### config.mk
export PLATFORM = ihp-sg13g2
export DESIGN_NAME = debounce_bank
export DESIGN_NICKNAME = d
export VERILOG_FILES = /design/src/rtl/debounce_pkg.sv /design/src/rtl/debounce_chan.sv /design/src/rtl/debounce_bank.sv
export SDC_FILE = /design/constraint.sdc
export NUM_CORES = 1
export LEC_CHECK = 0
export ABC_CLOCK_PERIOD_IN_PS = 1100
export BUFFER_PORTS_ARGS = -buffer_cell sg13g2_buf_2
export CAP_MARGIN = 20
export CORE_MARGIN = 20
export CORE_UTILIZATION = 55
export DETAILED_ROUTE_END_ITERATION = 8
export PLACE_DENSITY_LB_ADDON = 0.08
export SLEW_MARGIN = 40
export SYNTH_ARGS = -nofsm -noshare
export SYNTH_HDL_FRONTEND = slang
export SYNTH_SLANG_ARGS = --single-unit
### constraint.sdc
create_clock -name i_clk -period 1.1 [get_ports i_clk]
set_input_delay 0.055 -clock i_clk [delete_from_list [all_inputs] [get_ports i_clk]]
set_output_delay 0.055 -clock i_clk [all_outputs]
set_load 0.01 [all_outputs]
### src/rtl/debounce_pkg.sv
// -----------------------------------------------------------------------------
// debounce_pkg
//   Shared definitions for the front-panel debouncer bank.
//   - ACTIVE_LOW_DEFAULT : default button polarity (1 = pressed pulls the pin low)
//   - idle_level()       : resting pin level for a given polarity
//   - press_level()      : pin level while the button is held
//   - fits_width()       : true when a count value fits in an unsigned field
//   - max2()             : larger of two counts (sizes the hold counter)
//   No ports; imported by debounce_chan and debounce_bank.
// -----------------------------------------------------------------------------
package debounce_pkg;

  localparam int ACTIVE_LOW_DEFAULT = 1;

  // Resting level: a pull-up button idles high when it is active-low.
  function automatic logic idle_level(input int active_low);
    return (active_low != 0) ? 1'b1 : 1'b0;
  endfunction

  function automatic logic press_level(input int active_low);
    return (active_low != 0) ? 1'b0 : 1'b1;
  endfunction

  // value < 2**width, written with $clog2 so it stays valid for wide fields.
  function automatic bit fits_width(input longint unsigned value, input int width);
    return $clog2(value + 64'd1) <= width;
  endfunction

  function automatic longint unsigned max2(input longint unsigned a,
                                           input longint unsigned b);
    return (a > b) ? a : b;
  endfunction

endpackage

### src/rtl/debounce_chan.sv
// -----------------------------------------------------------------------------
// debounce_chan
//   One debounced input: 2-flop synchroniser, qualification counter, accepted
//   level, one-cycle press/release pulses, optional long-press / auto-repeat.
//   Build option: define DEBOUNCE_LONGPRESS_EN to include the hold counter and
//   o_long generation; otherwise o_long is tied low and no hold logic exists.
//
//   Ports
//     i_clk      in   system clock
//     i_reset    in   asynchronous, active-low reset
//     i_switch   in   raw asynchronous pin
//     o_level    out  accepted level, raw pin polarity
//     o_pressed  out  accepted level is the pressed level
//     o_press    out  1-cycle pulse when idle->pressed is accepted
//     o_release  out  1-cycle pulse when pressed->idle is accepted
//     o_long     out  1-cycle long-press / repeat pulse (0 when compiled out)
// -----------------------------------------------------------------------------
module debounce_chan
  import debounce_pkg::*;
#(
  parameter int CNT_W           = 16,
  parameter int DEBOUNCE_CYCLES = 5000,
  parameter int ACTIVE_LOW      = ACTIVE_LOW_DEFAULT,
  parameter int LONG_CYCLES     = 50000000,
  parameter int REPEAT_CYCLES   = 10000000,
  parameter int HOLD_W          = 32
) (
  input  logic i_clk,
  input  logic i_reset,
  input  logic i_switch,
  output logic o_level,
  output logic o_pressed,
  output logic o_press,
  output logic o_release,
  output logic o_long
);

  localparam logic IDLE_LVL  = idle_level(ACTIVE_LOW);
  localparam logic PRESS_LVL = press_level(ACTIVE_LOW);

  localparam logic [CNT_W-1:0] CNT_LAST = CNT_W'(DEBOUNCE_CYCLES - 1);
  localparam logic [CNT_W-1:0] CNT_ONE  = CNT_W'(1);

  // Elaboration-time sanity checks on the configuration.
  if (DEBOUNCE_CYCLES < 1) begin : g_err_cycles
    $error("debounce_chan: DEBOUNCE_CYCLES must be at least 1");
  end
  if (!fits_width(longint'(DEBOUNCE_CYCLES), CNT_W)) begin : g_err_cnt_w
    $error("debounce_chan: DEBOUNCE_CYCLES does not fit in CNT_W bits");
  end
  if (LONG_CYCLES < 1) begin : g_err_long
    $error("debounce_chan: LONG_CYCLES must be at least 1");
  end
  if (!fits_width(max2(longint'(LONG_CYCLES), longint'(REPEAT_CYCLES)), HOLD_W))
  begin : g_err_hold_w
    $error("debounce_chan: HOLD_W too narrow for LONG_CYCLES/REPEAT_CYCLES");
  end

  logic             r_sync1;
  logic             r_sync2;
  logic             r_level;
  logic             r_press;
  logic             r_release;
  logic [CNT_W-1:0] r_cnt;

  logic w_differs;
  logic w_window_full;
  logic w_accept;

  assign w_differs     = (r_sync2 != r_level);
  assign w_window_full = (r_cnt == CNT_LAST);
  // A new level is taken only after DEBOUNCE_CYCLES consecutive differing
  // samples; any agreeing sample in between clears the count.
  assign w_accept      = w_differs && w_window_full;

  // Sync flops reset to the idle level so reset release never looks like an
  // edge on the pin.
  always_ff @(posedge i_clk or negedge i_reset) begin
    if (!i_reset) begin
      r_sync1   <= IDLE_LVL;
      r_sync2   <= IDLE_LVL;
      r_level   <= IDLE_LVL;
      r_cnt     <= '0;
      r_press   <= 1'b0;
      r_release <= 1'b0;
    end else begin
      r_sync1   <= i_switch;
      r_sync2   <= r_sync1;
      r_press   <= 1'b0;
      r_release <= 1'b0;
      if (!w_differs) begin
        r_cnt <= '0;
      end else if (w_window_full) begin
        r_level   <= r_sync2;
        r_cnt     <= '0;
        r_press   <= (r_sync2 == PRESS_LVL);
        r_release <= (r_sync2 == IDLE_LVL);
      end else begin
        r_cnt <= r_cnt + CNT_ONE;
      end
    end
  end

  assign o_level   = r_level;
  assign o_pressed = (r_level == PRESS_LVL);
  assign o_press   = r_press;
  assign o_release = r_release;

`ifdef DEBOUNCE_LONGPRESS_EN
  localparam logic [HOLD_W-1:0] LONG_LAST   = HOLD_W'(LONG_CYCLES - 1);
  localparam logic [HOLD_W-1:0] REPEAT_LAST =
    HOLD_W'((REPEAT_CYCLES > 0) ? (REPEAT_CYCLES - 1) : 0);
  localparam logic [HOLD_W-1:0] HOLD_ONE    = HOLD_W'(1);
  localparam logic              REPEAT_ON   = (REPEAT_CYCLES > 0);

  logic [HOLD_W-1:0] r_hcnt;
  logic              r_rpt;
  logic              w_held;
  logic              w_long_hit;
  logic              w_repeat_hit;

  // r_hcnt counts held cycles with the press-pulse cycle as cycle 0; the
  // pulse is decoded from it so it lands on the held cycle it names.
  assign w_held       = (r_level == PRESS_LVL);
  assign w_long_hit   = !r_rpt && (r_hcnt == LONG_LAST);
  assign w_repeat_hit = r_rpt && REPEAT_ON && (r_hcnt == REPEAT_LAST);

  always_ff @(posedge i_clk or negedge i_reset) begin
    if (!i_reset) begin
      r_hcnt <= '0;
      r_rpt  <= 1'b0;
    end else if (!w_held || w_accept) begin
      // Idle, or the release is being accepted on this edge.
      r_hcnt <= '0;
      r_rpt  <= 1'b0;
    end else if (w_long_hit) begin
      r_hcnt <= '0;
      r_rpt  <= 1'b1;
    end else if (w_repeat_hit) begin
      r_hcnt <= '0;
    end else if (!r_rpt || REPEAT_ON) begin
      // With repeat disabled the counter parks after the single long pulse.
      r_hcnt <= r_hcnt + HOLD_ONE;
    end
  end

  assign o_long = w_held && (w_long_hit || w_repeat_hit);
`else
  assign o_long = 1'b0;
`endif

endmodule

### src/rtl/debounce_bank.sv
// -----------------------------------------------------------------------------
// debounce_bank
//   N_CH independent push-button/switch debouncers for the front panel.
//   Each bit of the vectors belongs to one debounce_chan instance; this level
//   only fans the vectors out and back in.
//   Build option: DEBOUNCE_LONGPRESS_EN adds long-press / auto-repeat pulses on
//   o_long; without it o_long is constant 0.
//
//   Ports
//     i_clk      in   1     system clock
//     i_reset    in   1     asynchronous, active-low reset
//     i_switch   in   N_CH  raw asynchronous switch/button pins
//     o_level    out  N_CH  debounced level (raw polarity)
//     o_pressed  out  N_CH  debounced pressed state
//     o_press    out  N_CH  1-cycle pulse on idle->pressed acceptance
//     o_release  out  N_CH  1-cycle pulse on pressed->idle acceptance
//     o_long     out  N_CH  1-cycle long-press / auto-repeat pulse
// -----------------------------------------------------------------------------
module debounce_bank
  import debounce_pkg::*;
#(
  parameter int N_CH            = 4,
  parameter int CNT_W           = 16,
  parameter int DEBOUNCE_CYCLES = 5000,
  parameter int ACTIVE_LOW      = ACTIVE_LOW_DEFAULT,
  parameter int LONG_CYCLES     = 50000000,
  parameter int REPEAT_CYCLES   = 10000000,
  parameter int HOLD_W          = 32
) (
  input  logic            i_clk,
  input  logic            i_reset,
  input  logic [N_CH-1:0] i_switch,
  output logic [N_CH-1:0] o_level,
  output logic [N_CH-1:0] o_pressed,
  output logic [N_CH-1:0] o_press,
  output logic [N_CH-1:0] o_release,
  output logic [N_CH-1:0] o_long
);

  for (genvar g = 0; g < N_CH; g++) begin : g_chan
    debounce_chan #(
      .CNT_W           (CNT_W),
      .DEBOUNCE_CYCLES (DEBOUNCE_CYCLES),
      .ACTIVE_LOW      (ACTIVE_LOW),
      .LONG_CYCLES     (LONG_CYCLES),
      .REPEAT_CYCLES   (REPEAT_CYCLES),
      .HOLD_W          (HOLD_W)
    ) u_chan (
      .i_clk     (i_clk),
      .i_reset   (i_reset),
      .i_switch  (i_switch[g]),
      .o_level   (o_level[g]),
      .o_pressed (o_pressed[g]),
      .o_press   (o_press[g]),
      .o_release (o_release[g]),
      .o_long    (o_long[g])
    );
  end

endmodule

Word-level counts from Yosys, hierarchy flattened

Index checks and enable logic that the tools add are counted.

Flip-flop bits (word level): 84
Bits in latches: 0
Memory bits (writable): 0
Memory bits (read-only): 0
Input port bits: 6
Output and inout bits: 20
Logic and storage cells: 72
Memories kept: 0

Add/sub/neg operators: 4
Multiply operators: 0
Div/mod/pow operators: 0
Order comparisons: 0
Eq/ne operators: 8
Shift operators: 0
Muxes and demuxes: 24
Bitwise logic cells: 8
Reduce and logical (&&, ||, !) cells: 4

Operators by type and width:

| cell                                                              | count |
|---|---|
| 16-bit 2-to-1 mux                                                 | 8 |
| 16-bit by 1-bit adder with 16-bit output, second input constant   | 4 |
| 16-bit by 13-bit == test with 1-bit output, second input constant | 4 |
| 1-bit 2-to-1 mux                                                  | 16 |
| 1-bit NOT                                                         | 8 |
| 2-bit AND reduction                                               | 4 |
| 1-bit inequality test                                             | 4 |

Longest topological paths before layout

Gate-level depths: netlist of run 1.

Word-level depth: 3
Mapped depth: 5
Depth with buffers taken out: 4

Modules after synthesis

Synthesis of run 1 repeated with hierarchy kept, for this count alone.

Cells, all modules: 376
Area total of the unflattened synthesis: 7061.6 µm²

Modules (own cells, without submodules):

| module        | times used | cells each | area each (µm²) | sequential area each (µm²) |
|---|---|---|---|---|
| debounce_chan | 4          | 94         | 1765.4          | 1028.8 |

Worst setup path before layout of run 1

Ideal clock, no wire load.

Kind: register to register
Start point: register g_chan[2].u_chan.r_cnt[4]
End point: register g_chan[2].u_chan.r_cnt[15]
Library setup time: 125 ps
Data arrival time: 867 ps
Required time: 975 ps
Path slack: 109 ps
Stages on the path, launching flop included: 6
Buffers on the path: 1
Period minus slack after synthesis: 991 ps
Path through: dfrbpq_1 -> nand4_1 -> buf_4 -> or4_1 -> or3_1 -> a21oi_1

Longest elaborated chain between the ends: 3
Elaborated cells between the ends (all ways): 4
Those cells by class: 1 x add/sub; 1 x eq/ne; 2 x mux

RTL lines:

| element                                                                                                | RTL line                                 | RTL |
|---|---|---|
| from (decl)                                                                                            | debounce_chan.sv:64                      | `logic [CNT_W-1:0] r_cnt;` |
| from (signal assigned)                                                                                 | debounce_chan.sv:99                      | `r_cnt <= r_cnt + CNT_ONE;` |
| 16-bit by 1-bit adder with 16-bit output or 16-bit by 13-bit == test with 1-bit output (tied branches) | debounce_chan.sv:99, debounce_chan.sv:71 |  |
| 16-bit 2-to-1 mux (*)                                                                                  | debounce_chan.sv:93                      | `end else if (w_window_full) begin` |
| 16-bit 2-to-1 mux (*)                                                                                  | debounce_chan.sv:91                      | `if (!w_differs) begin` |

Every way passes the cells marked *; elsewhere a longest branch is shown, timed or not.
A chain may end at the register's enable or synchronous reset.

Final worst setup path of run 1

Start point: register g_chan[2].u_chan.r_cnt[5]
End point: register g_chan[2].u_chan.r_cnt[15]

The elaborated chain is that of the path after synthesis.

==> results of run 1 <==
[what timing repair did]
| item | in CTS | in global routing |
|---|---|---|
| resized for setup | 0 | 11 |
| hold endpoints to repair | 5 | 0 |
| setup buffers | 0 | 8 |
| setup endpoints to repair | 0 | 18 |
| hold buffers | 5 | 0 |
[critical path: cells and delay by family (launching register included)]
kind	cells	cell delay [ns]
and+or+nand+nor	3	0.64
DFF	1	0.21
AOI/OAI and AO/OA	1	0.07
[cell usage after synthesis (all sizes together)]
cell type / count
a21o: 3
a21oi: 6
and2: 2
and3: 8
and4: 5
buf: 31
dfrbpq: 84
inv: 24
mux2: 7
nand2: 17
nand2b: 3
nand3: 16
nand3b: 2
nand4: 21
nor2: 69
nor2b: 2
nor3: 16
nor4: 13
o21ai: 5
or2: 2
or3: 2
or4: 2
tielo: 1
xnor2: 32
xor2: 23
[registers in the layout, summed over array words and instances (netlist names)]
register and count:
g_chan.u_chan.r_cnt 64, g_chan.u_chan.o_press 4, g_chan.u_chan.r_sync1 4, g_chan.u_chan.r_sync2 4, g_chan.u_chan.o_release 4, g_chan.u_chan.o_level 4
[final timing paths]
| kind | to | depth (start not counted) |
|---|---|---|
| max | g_chan[2].u_chan.r_cnt[15] | 4 |
| min | g_chan[3].u_chan.r_sync1 | 3 |
| max reg2reg | g_chan[2].u_chan.r_cnt[15] | 4 |
| min reg2reg | g_chan[1].u_chan.r_sync2 | 0 |
| max in group asynchronous | g_chan[0].u_chan.r_cnt[14] | 4 |
| min in group asynchronous | g_chan[3].u_chan.r_cnt[14] | 2 |
[metal layers]
layer | share of wire | vias up
Metal5 | 0 | -
Metal4 | 0.0080 | 0
Metal3 | 0.46 | 22
Metal2 | 0.53 | 1254
Metal1 | - | 1534
[cells in the final DEF, fill, tap and decap left out, types with 3 or more instances in the layout]
| cell | count |
|---|---|
| a21o_1 | 3 |
| a21oi_1 | 6 |
| and3_1 | 6 |
| and4_1 | 4 |
| buf_1 | 43 |
| buf_2 | 32 |
| buf_4 | 3 |
| buf_8 | 17 |
| dfrbpq_1 | 79 |
| dfrbpq_2 | 5 |
| dlygate4sd3_1 | 5 |
| inv_1 | 36 |
| mux2_1 | 7 |
| nand2_1 | 17 |
| nand2b_1 | 3 |
| nand3_1 | 16 |
| nand4_1 | 21 |
| nor2_1 | 69 |
| nor3_1 | 16 |
| nor4_1 | 7 |
| nor4_2 | 6 |
| o21ai_1 | 5 |
| tielo | 4 |
| xnor2_1 | 32 |
| xor2_1 | 23 |
[cells by family after synthesis]
group           count (synthesis)
flops                          84
other cells                     1
buf+inv                        55
compound gates                 14
mux                             7
simple gates                  180
xor+xnor                       55
[area by class of cell]
cell class              count  area (µm²)  area share
tie cells                   4        29.0     0.00353
inverters                  24         131      0.0159
flip-flops and latches     84        4120       0.501
multi-input cells         256        2750       0.334
repair buffers             83         737      0.0895
clock inverters            12        65.3     0.00794
clock buffers              17         392      0.0476
[stage by stage]
stage	utilization	total power, mW
3_3_place_gp	0.605	4.38
2_1_floorplan	-	4.30
3_5_place_dp	0.605	4.38
6_report	0.657	6.25
5_1_grt	0.657	6.41
4_1_cts	0.648	6.30
[power groups by stage]
stage | Sequential, mW | Combinational (mW) | Clock, mW
CTS | 4.20 | 0.152 | 1.95
floorplan | 4.24 | 0.0603 | 0
global route | 4.20 | 0.168 | 2.04
global placement | 4.24 | 0.138 | 0
detailed placement | 4.24 | 0.140 | 0
finish | 4.20 | 0.150 | 1.90
==> impl_metrics.py, run 1 <==
metrics = {
    "global_route": {
        "grt_overflow": 0,
        "grt_usage": 0.0588,
        "grtUsagemetal3": 0.0974,
        "grt_first_pass_wirelength_um": 16400,
        "grtUsagemetal4": 0,
        "grt_max_degree": 17,
        "grt_pass1_vias": 2840,
        "grt.busiest_layer": "Metal2",
        "antenna_found_initial": 0,
        "grtUsagemetal2": 0.143,
    },
    "timing": {
        "drv_fanout": 1,
        "slew_headroom": 0.904,
        "fin_tns_setup_ns": 0,
        "tightest_slew_ns": 0.241,
        "max_freq_mhz": 964,
        "fin_crit_ns": 1.04,
        "hold_slack_ns": 0.186,
        "setup_slack_ns": 0.0632,
        "fin_worst_skew_ns": 0.00493,
        "final_hold_viol_count": 0,
        "rsz0062_at_grt": "yes",
        "setup_viol": 0,
        "slew_violations": 0,
        "fin_crit_sh": 0.943,
    },
    "routing": {
        "wl_metal2_um": 5260,
        "drc": 0,
        "wl_metal3_um": 4490,
        "ant_nets": 0,
        "wl_metal4_um": 79,
        "firstDrtPassIters": 4,
        "routed_via_density": 5.85,
        "drt_iter0_drc": 114,
        "wire_per_inst_um": 20.5,
        "num_vias": 2810,
        "wirelength_um": 9830,
    },
    "power_and_ir_drop": {
        "p_leak_nw": 311,
        "combPwrFrac": 0.024,
        "vdd_ir_drop_max_v": 0.00854,
        "p_sw_mw": 0.885,
        "swShare": 0.142,
        "p_per_area_nw_per_um2": 759,
        "p_int_mw": 5.36,
        "sequentialPowerShare": 0.672,
        "pwr-share-clk": 0.304,
    },
    "die": {
        "ios": 26,
        "n_tap_cell": 0,
        "die_width_um": 155,
        "die_h_um": 155,
        "core_area_um2": 12500,
        "initial_core_util": 0.577,
        "placementRows": 29,
        "dieArea_um2": 23900,
    },
    "worst_setup_path": {
        "critPathKind": "register to register",
        "critical-path-slowest-cell": "or4_1",
        "timing.critical_path.from_type": "register",
        "critPathLaunch": "g_chan[2].u_chan.r_cnt[5]",
        "crit_path_max_fanout": 4,
        "critPathMaxStageDelay_ns": 0.29,
        "crit_required_ns": 1.31,
        "rr_startpoint": "g_chan[2].u_chan.r_cnt[5]",
        "r2r_setup_slack_ns": 0.06,
        "crit_arrival_ns": 1.24,
        "crit_path_end_kind": "register",
        "crit_chain": "nand4_1 -> or4_1 -> or3_1 -> a21oi_1",
    },
    "worst_hold_path": {
        "hp-class": "input port to register",
        "hp-start": "i_switch[3]",
    },
    "clocking": {
        "clk_pin_slew_worst_paths_ns": 0.04,
        "cts.sinks": 84,
        "clk_latency_ns": 0.33,
        "htreeDepth": 4,
        "cts-root-buf": "buf_4",
        "cts_buffers": 17,
        "cts_buffer_depth": 2,
        "cts_tree": "done",
    },
    "synthesis": {
        "synth.distinct_cells": 29,
        "synthCells": 396,
        "synth_area_per_cell_um2": 18.2,
        "ys_seq_area_frac": 0.570,
        "ys_seq_elements": 84,
        "synthXorXnorAreaFrac": 0.111,
        "synth.area.top_cells": "dfrbpq_1 57%, nor2_1 6.9%, xnor2_1 6.4%",
        "syn-cell-area_um2": 7220,
        "synth-compound-area-share": 0.0191,
        "synth_top_cell_by_area": "dfrbpq_1",
        "synth_top_area_frac": 0.570,
        "ys_warn_count": 1,
        "synth.area.mux_share": 0.0176,
        "synth_comb_area_leader": "simple AND/OR/NAND/NOR gates",
        "synth-simple-area-share": 0.230,
    },
    "cells_and_area": {
        "fillCellCount": 601,
        "drive_gt1_frac": 0.138,
        "syn_to_final_growth_pct": 13.9,
        "nets": 476,
        "fin_cells": 480,
        "n_antenna_cell": 0,
        "final_area_um2": 8230,
    },
    "placed_design": {
        "place_ws_ns": 0.0365,
        "postPlaceCellArea_um2": 7580,
        "portBuffers": 21,
        "finalWeightedCongestion": 0.520,
        "dp_cells": 438,
        "place_hpwl_um": 7300,
    },
    "outcome": {
        "status": "finished, violations left",
        "failed_checks": "fanout limit",
    },
    "run": {
        "max-cap-violations": 0,
    },
}
Note: power is estimated with default switching activity, not from simulation.
==> inputs of run 2 (changes only) <==
- CORE_MARGIN: 20 -> default
==> run 2 against run 1 <==
  * The run still ends with fanout limit unresolved
  * First-iteration DRC count rose by 59%
  * Non-clock buffer count down 5
  * Register-to-register slack about the same
  * Die area is 6.4% lower
  * Clock power is essentially flat
  * Largest cell class unchanged
  * Highest routed layer unchanged
  * Routed wire length is 2.2% higher
  * Final cell count decreased by 1.0%
==> impl_metrics.py, run 2 (synthesis results as in run 1) <==
metrics = {
    "outcome": {
        "status": "finished, violations left",
        "failed_checks": "fanout limit",
    },
    "placed_design": {
        "postPlaceCellArea_um2": 7560,
        "dp_cells": 437,
        "place_hpwl_um": 7230,
        "finalWeightedCongestion": 0.472,
        "portBuffers": 21,
        "place_ws_ns": 0.0317,
    },
    "timing": {
        "rsz0062_at_grt": "yes",
        "hold_slack_ns": 0.182,
        "slew_headroom": 0.902,
        "fin_crit_sh": 0.929,
        "fin_crit_ns": 1.02,
        "max_freq_mhz": 979,
        "tightest_slew_ns": 0.245,
        "slew_violations": 0,
        "drv_fanout": 1,
        "setup_viol": 0,
        "fin_tns_setup_ns": 0,
        "setup_slack_ns": 0.0781,
        "fin_worst_skew_ns": 0.00553,
        "final_hold_viol_count": 0,
    },
    "clocking": {
        "clk_pin_slew_worst_paths_ns": 0.03,
        "cts.sinks": 84,
        "cts_buffers": 17,
        "cts_tree": "done",
        "clk_latency_ns": 0.34,
        "cts_buffer_depth": 2,
        "htreeDepth": 4,
        "cts-root-buf": "buf_4",
    },
    "cells_and_area": {
        "syn_to_final_growth_pct": 13.3,
        "layout_commonest_cell": "dfrbpq_1",
        "largest_register_ffs": 64,
        "drive_gt1_frac": 0.135,
        "fillCellCount": 612,
        "final_cell_mix": "84 x dfrbpq_1, 69 x nor2_1, 37 x buf_2, 36 x inv_1, 35 x buf_1",
        "seq_area_um2": 4120,
        "multiInputGateArea_um2": 2760,
        "nets": 471,
        "n_antenna_cell": 0,
        "fin_util": 0.653,
        "final_area_um2": 8180,
        "largest-register": "g_chan.u_chan.r_cnt",
        "fin_cells": 475,
    },
    "routing": {
        "drc": 0,
        "firstDrtPassIters": 4,
        "wire_per_inst_um": 21.1,
        "num_vias": 2825,
        "routed.top_layer": "Metal4",
        "wl_metal3_um": 4490,
        "wirelength_um": 10000,
        "wl_metal2_um": 5390,
        "routed_via_density": 5.95,
        "drt_iter0_drc": 181,
        "wl_metal4_um": 165,
        "ant_nets": 0,
    },
    "global_route": {
        "antenna_found_initial": 0,
        "grt_usage": 0.0660,
        "grt_overflow": 0,
        "grt_first_pass_wirelength_um": 17000,
        "grt_pass1_vias": 2971,
        "grt_max_degree": 17,
    },
    "die": {
        "die_h_um": 150,
        "initial_core_util": 0.577,
        "ios": 26,
        "core_area_um2": 12500,
        "die_width_um": 150,
        "n_tap_cell": 0,
        "dieArea_um2": 22400,
        "placementRows": 29,
    },
    "worst_setup_path": {
        "critPathKind": "register to register",
        "crit_required_ns": 1.32,
        "crit_arrival_ns": 1.24,
        "crit_path_end_kind": "register",
        "crit_path_max_fanout": 5,
        "timing.critical_path.from_type": "register",
    },
    "power_and_ir_drop": {
        "p_per_area_nw_per_um2": 766,
        "power_mw": 6.26,
        "vdd_ir_drop_max_v": 0.00645,
        "p_leak_nw": 313,
    },
    "run": {
        "max-cap-violations": 0,
    },
    "worst_hold_path": {
        "hp-class": "input port to register",
    },
}
run 2: final cells by class:
| type | count | area share |
|---|---|---|
| inverter | 24 | 0.0160 |
| tie | 4 | 0.00355 |
| clock buffer | 17 | 0.0479 |
| clock inverter | 12 | 0.00799 |
| timing repair buffer | 78 | 0.0839 |
| multi-input combinational | 256 | 0.338 |
| sequential | 84 | 0.503 |
run 2: worst max-delay path: stages (launching register included):
cell and delay, ns:
dfrbpq_1 0.23, nand3_1 0.10, buf_4 0.10, nor2_1 0.08
nand4_1 0.22, mux2_1 0.18
run 2: path summary, 6_finish.rpt:
path,from,endpoint,slack [ns],depth (start not counted)
min reg2reg,g_chan[0].u_chan.r_sync1,g_chan[0].u_chan.r_sync2,0.20,0
max in group asynchronous,i_reset,g_chan[2].u_chan.r_sync2,0.36,4
max,g_chan[1].u_chan.r_cnt[0],g_chan[1].u_chan.o_level,0.08,5
min in group asynchronous,i_reset,g_chan[1].u_chan.r_cnt[3],0.30,2
max reg2reg,g_chan[1].u_chan.r_cnt[0],g_chan[1].u_chan.o_level,0.08,5
min,i_switch[3],g_chan[3].u_chan.r_sync1,0.18,3
run 2: metal layers:
metal,global-route usage,vias to the layer above
Metal3,0.105,35
Metal1,-,1522
Metal4,0,0
Metal2,0.165,1268
Metal5,0,-
run 2: repair_timing:
action | 4_1_cts | 5_1_grt
hold buffers | 5 | 0
setup buffers | 0 | 4
resized for setup | 0 | 7
endpoints found under the hold margin | 5 | 0
endpoints found under the setup margin | 0 | 15
run 2: where the power goes:
part	total [mW]	internal (mW)	switching, mW
clock	1.92	1.13	0.788
combinational	0.148	0.0571	0.0908
sequential	4.20	4.17	0.0257
total	6.26	5.36	0.904
==> inputs of run 3 (changes only) <==
- CORE_UTILIZATION: 55 -> 40
==> run 3 against run 2 <==
  * The run still ends with fanout limit unresolved
  * Global-route usage is 1.3 points lower
  * Utilization decreased by 19 points
  * Register-to-register slack got worse by 0.03 ns
  * Clock skew is 0.00082 ns lower
  * Fmax decreased by 2.5%
  * Clock power about the same
  * Combinational power grew 5%
  * First-iteration DRC count decreased by 36%
  * Final area is 1.1% higher
  * Flip-flop and latch count is the same
  * Sequential share of layout area shrank 0.40 points
  * Via count rose by 0.42%
  * Critical path type unchanged
  * Critical endpoint is now g_chan[2].u_chan.o_level
  * Largest cell class unchanged
  * Highest routed layer unchanged
==> impl_metrics.py, run 3 (synthesis results as in run 1) <==
metrics = {
    "placed_design": {
        "place_hpwl_um": 7670,
        "finalWeightedCongestion": 0.488,
        "portBuffers": 21,
        "postPlaceCellArea_um2": 7620,
    },
    "power_and_ir_drop": {
        "sequentialPowerShare": 0.667,
        "p_int_mw": 5.36,
        "swShare": 0.148,
        "combPwrFrac": 0.025,
        "p_leak_nw": 628,
        "vdd_ir_drop_max_v": 0.0151,
        "p_per_area_nw_per_um2": 761,
        "pwr-share-clk": 0.308,
        "p_sw_mw": 0.930,
    },
    "clocking": {
        "cts-root-buf": "buf_4",
        "cts_buffer_depth": 2,
        "htreeDepth": 4,
        "cts_tree": "done",
        "cts.sinks": 84,
        "clk_pin_slew_worst_paths_ns": 0.03,
        "clk_latency_ns": 0.33,
        "cts_buffers": 17,
    },
    "routing": {
        "routed_via_density": 5.86,
        "wl_metal3_um": 4890,
        "wire_per_inst_um": 21.9,
        "wirelength_um": 10600,
        "firstDrtPassIters": 4,
        "ant_nets": 0,
        "num_vias": 2837,
        "wl_metal4_um": 69,
        "wl_metal2_um": 5640,
        "drc": 0,
        "drt_iter0_drc": 116,
    },
    "timing": {
        "tightest_slew_ns": 0.267,
        "fin_tns_setup_ns": 0,
        "fin_crit_sh": 0.953,
        "max_freq_mhz": 954,
        "slew_violations": 0,
        "final_hold_viol_count": 0,
        "fin_crit_ns": 1.05,
        "fin_worst_skew_ns": 0.00471,
        "drv_fanout": 1,
        "setup_viol": 0,
        "slew_headroom": 0.894,
    },
    "cells_and_area": {
        "nets": 480,
        "layout_commonest_cell": "dfrbpq_1",
        "final_area_um2": 8270,
        "seq_area_um2": 4130,
        "multiInputGateArea_um2": 2750,
        "fillCellCount": 1033,
        "largest-register": "g_chan.u_chan.r_cnt",
        "final_cell_mix": "77 x dfrbpq_1, 69 x nor2_1, 47 x buf_1, 36 x inv_1",
        "n_antenna_cell": 0,
        "largest_register_ffs": 64,
        "drive_gt1_frac": 0.138,
        "syn_to_final_growth_pct": 14.5,
    },
    "die": {
        "die_h_um": 169,
        "die_width_um": 169,
        "ios": 26,
        "n_tap_cell": 0,
        "core_area_um2": 17700,
        "dieArea_um2": 28700,
        "placementRows": 35,
        "initial_core_util": 0.408,
    },
    "global_route": {
        "grt_pass1_vias": 2966,
        "antenna_found_initial": 0,
        "grt_first_pass_wirelength_um": 17400,
        "grt_overflow": 0,
        "grt_max_degree": 17,
        "grt_usage": 0.0529,
    },
    "outcome": {
        "failed_checks": "fanout limit",
        "status": "finished, violations left",
    },
    "worst_hold_path": {
        "hp-class": "input port to register",
    },
    "run": {
        "max-cap-violations": 0,
    },
    "worst_setup_path": {
        "crit_path_max_fanout": 4,
        "crit_path_end_kind": "register",
        "timing.critical_path.from_type": "register",
        "crit_required_ns": 1.32,
        "crit_arrival_ns": 1.26,
        "critPathKind": "register to register",
    },
}
## run 3: changes by cell type in the layout (fill, tap and decap cells not counted)
| cell | change |
|---|---|
| nor4_2 | -1 |
| buf_1 | +12 |
| dfrbpq_1 | -7 |
| buf_8 | +2 |
| nor4_1 | +1 |
| buf_2 | -5 |
| dfrbpq_2 | +7 |
## run 3: area by class of cell
class / count / share of cell area
timing repair buffer: 87 / 0.0937
clock inverter: 12 / 0.00790
multi-input combinational: 256 / 0.333
inverter: 24 / 0.0158
sequential: 84 / 0.499
clock buffer: 17 / 0.0474
tie: 4 / 0.00351
## run 3: timing repair
| action | 4_1_cts | 5_1_grt |
|---|---|---|
| hold buffers | 5 | 0 |
| resized for setup | 0 | 11 |
| setup buffers | 0 | 9 |
| endpoints found under the setup margin | 0 | 16 |
| hold endpoints to repair | 7 | 0 |
## run 3: metrics by stage
| step | worst slack, ns | hold WS (ns) | cells | power (mW) | util |
|---|---|---|---|---|---|
| 4_1_cts | 0.0154 | 0.175 | 475 | 6.35 | 0.460 |
| 3_3_place_gp | 0.0594 | 0.164 | 441 | 4.38 | 0.430 |
| 2_1_floorplan | 0.109 | 0.106 | 399 | 4.30 | - |
| 3_5_place_dp | 0.0268 | 0.164 | 441 | 4.39 | 0.430 |
| 5_1_grt | -0.00918 | 0.168 | 484 | 6.49 | 0.467 |
| 6_report | 0.0519 | 0.185 | 484 | 6.29 | 0.467 |
## run 3: power by group through the flow
| stage | registers [mW] | logic (mW) | clock network (mW) |
|---|---|---|---|
| 2_1_floorplan | 4.24 | 0.0603 | 0 |
| 3_3_place_gp | 4.24 | 0.146 | 0 |
| 5_1_grt | 4.20 | 0.175 | 2.12 |
| 6_report | 4.20 | 0.155 | 1.94 |
| 3_5_place_dp | 4.24 | 0.147 | 0 |
| 4_1_cts | 4.20 | 0.159 | 1.99 |
## run 3: worst paths after layout
kind | endpoint | from | cells after the start | slack, ns
worst max-delay path | g_chan[2].u_chan.o_level | g_chan[2].u_chan.r_cnt[1] | 6 | 0.05
worst min-delay path | g_chan[1].u_chan.r_sync1 | i_switch[1] | 3 | 0.19
worst max register to register | g_chan[2].u_chan.o_level | g_chan[2].u_chan.r_cnt[1] | 6 | 0.05
worst min register to register | g_chan[3].u_chan.r_sync2 | g_chan[3].u_chan.r_sync1 | 0 | 0.19
max in group asynchronous | g_chan[1].u_chan.r_cnt[14] | i_reset | 4 | 0.39
min in group asynchronous | g_chan[3].u_chan.o_level | i_reset | 2 | 0.31
## run 3: per-layer routing
metal | up-vias | part of all wire | track usage
Metal4 | 0 | 0.0065 | 0
Metal3 | 27 | 0.46 | 0.0878
Metal1 | 1542 | - | -
Metal2 | 1268 | 0.53 | 0.128
Metal5 | - | 0 | 0
## run 3: worst max-delay path, stage by stage (launching register included)
cell and delay [ns]:
dfrbpq_1 0.22, nand3_1 0.18, buf_1 0.11, nor2_1 0.06
nand4_1 0.12, buf_2 0.12, mux2_1 0.13
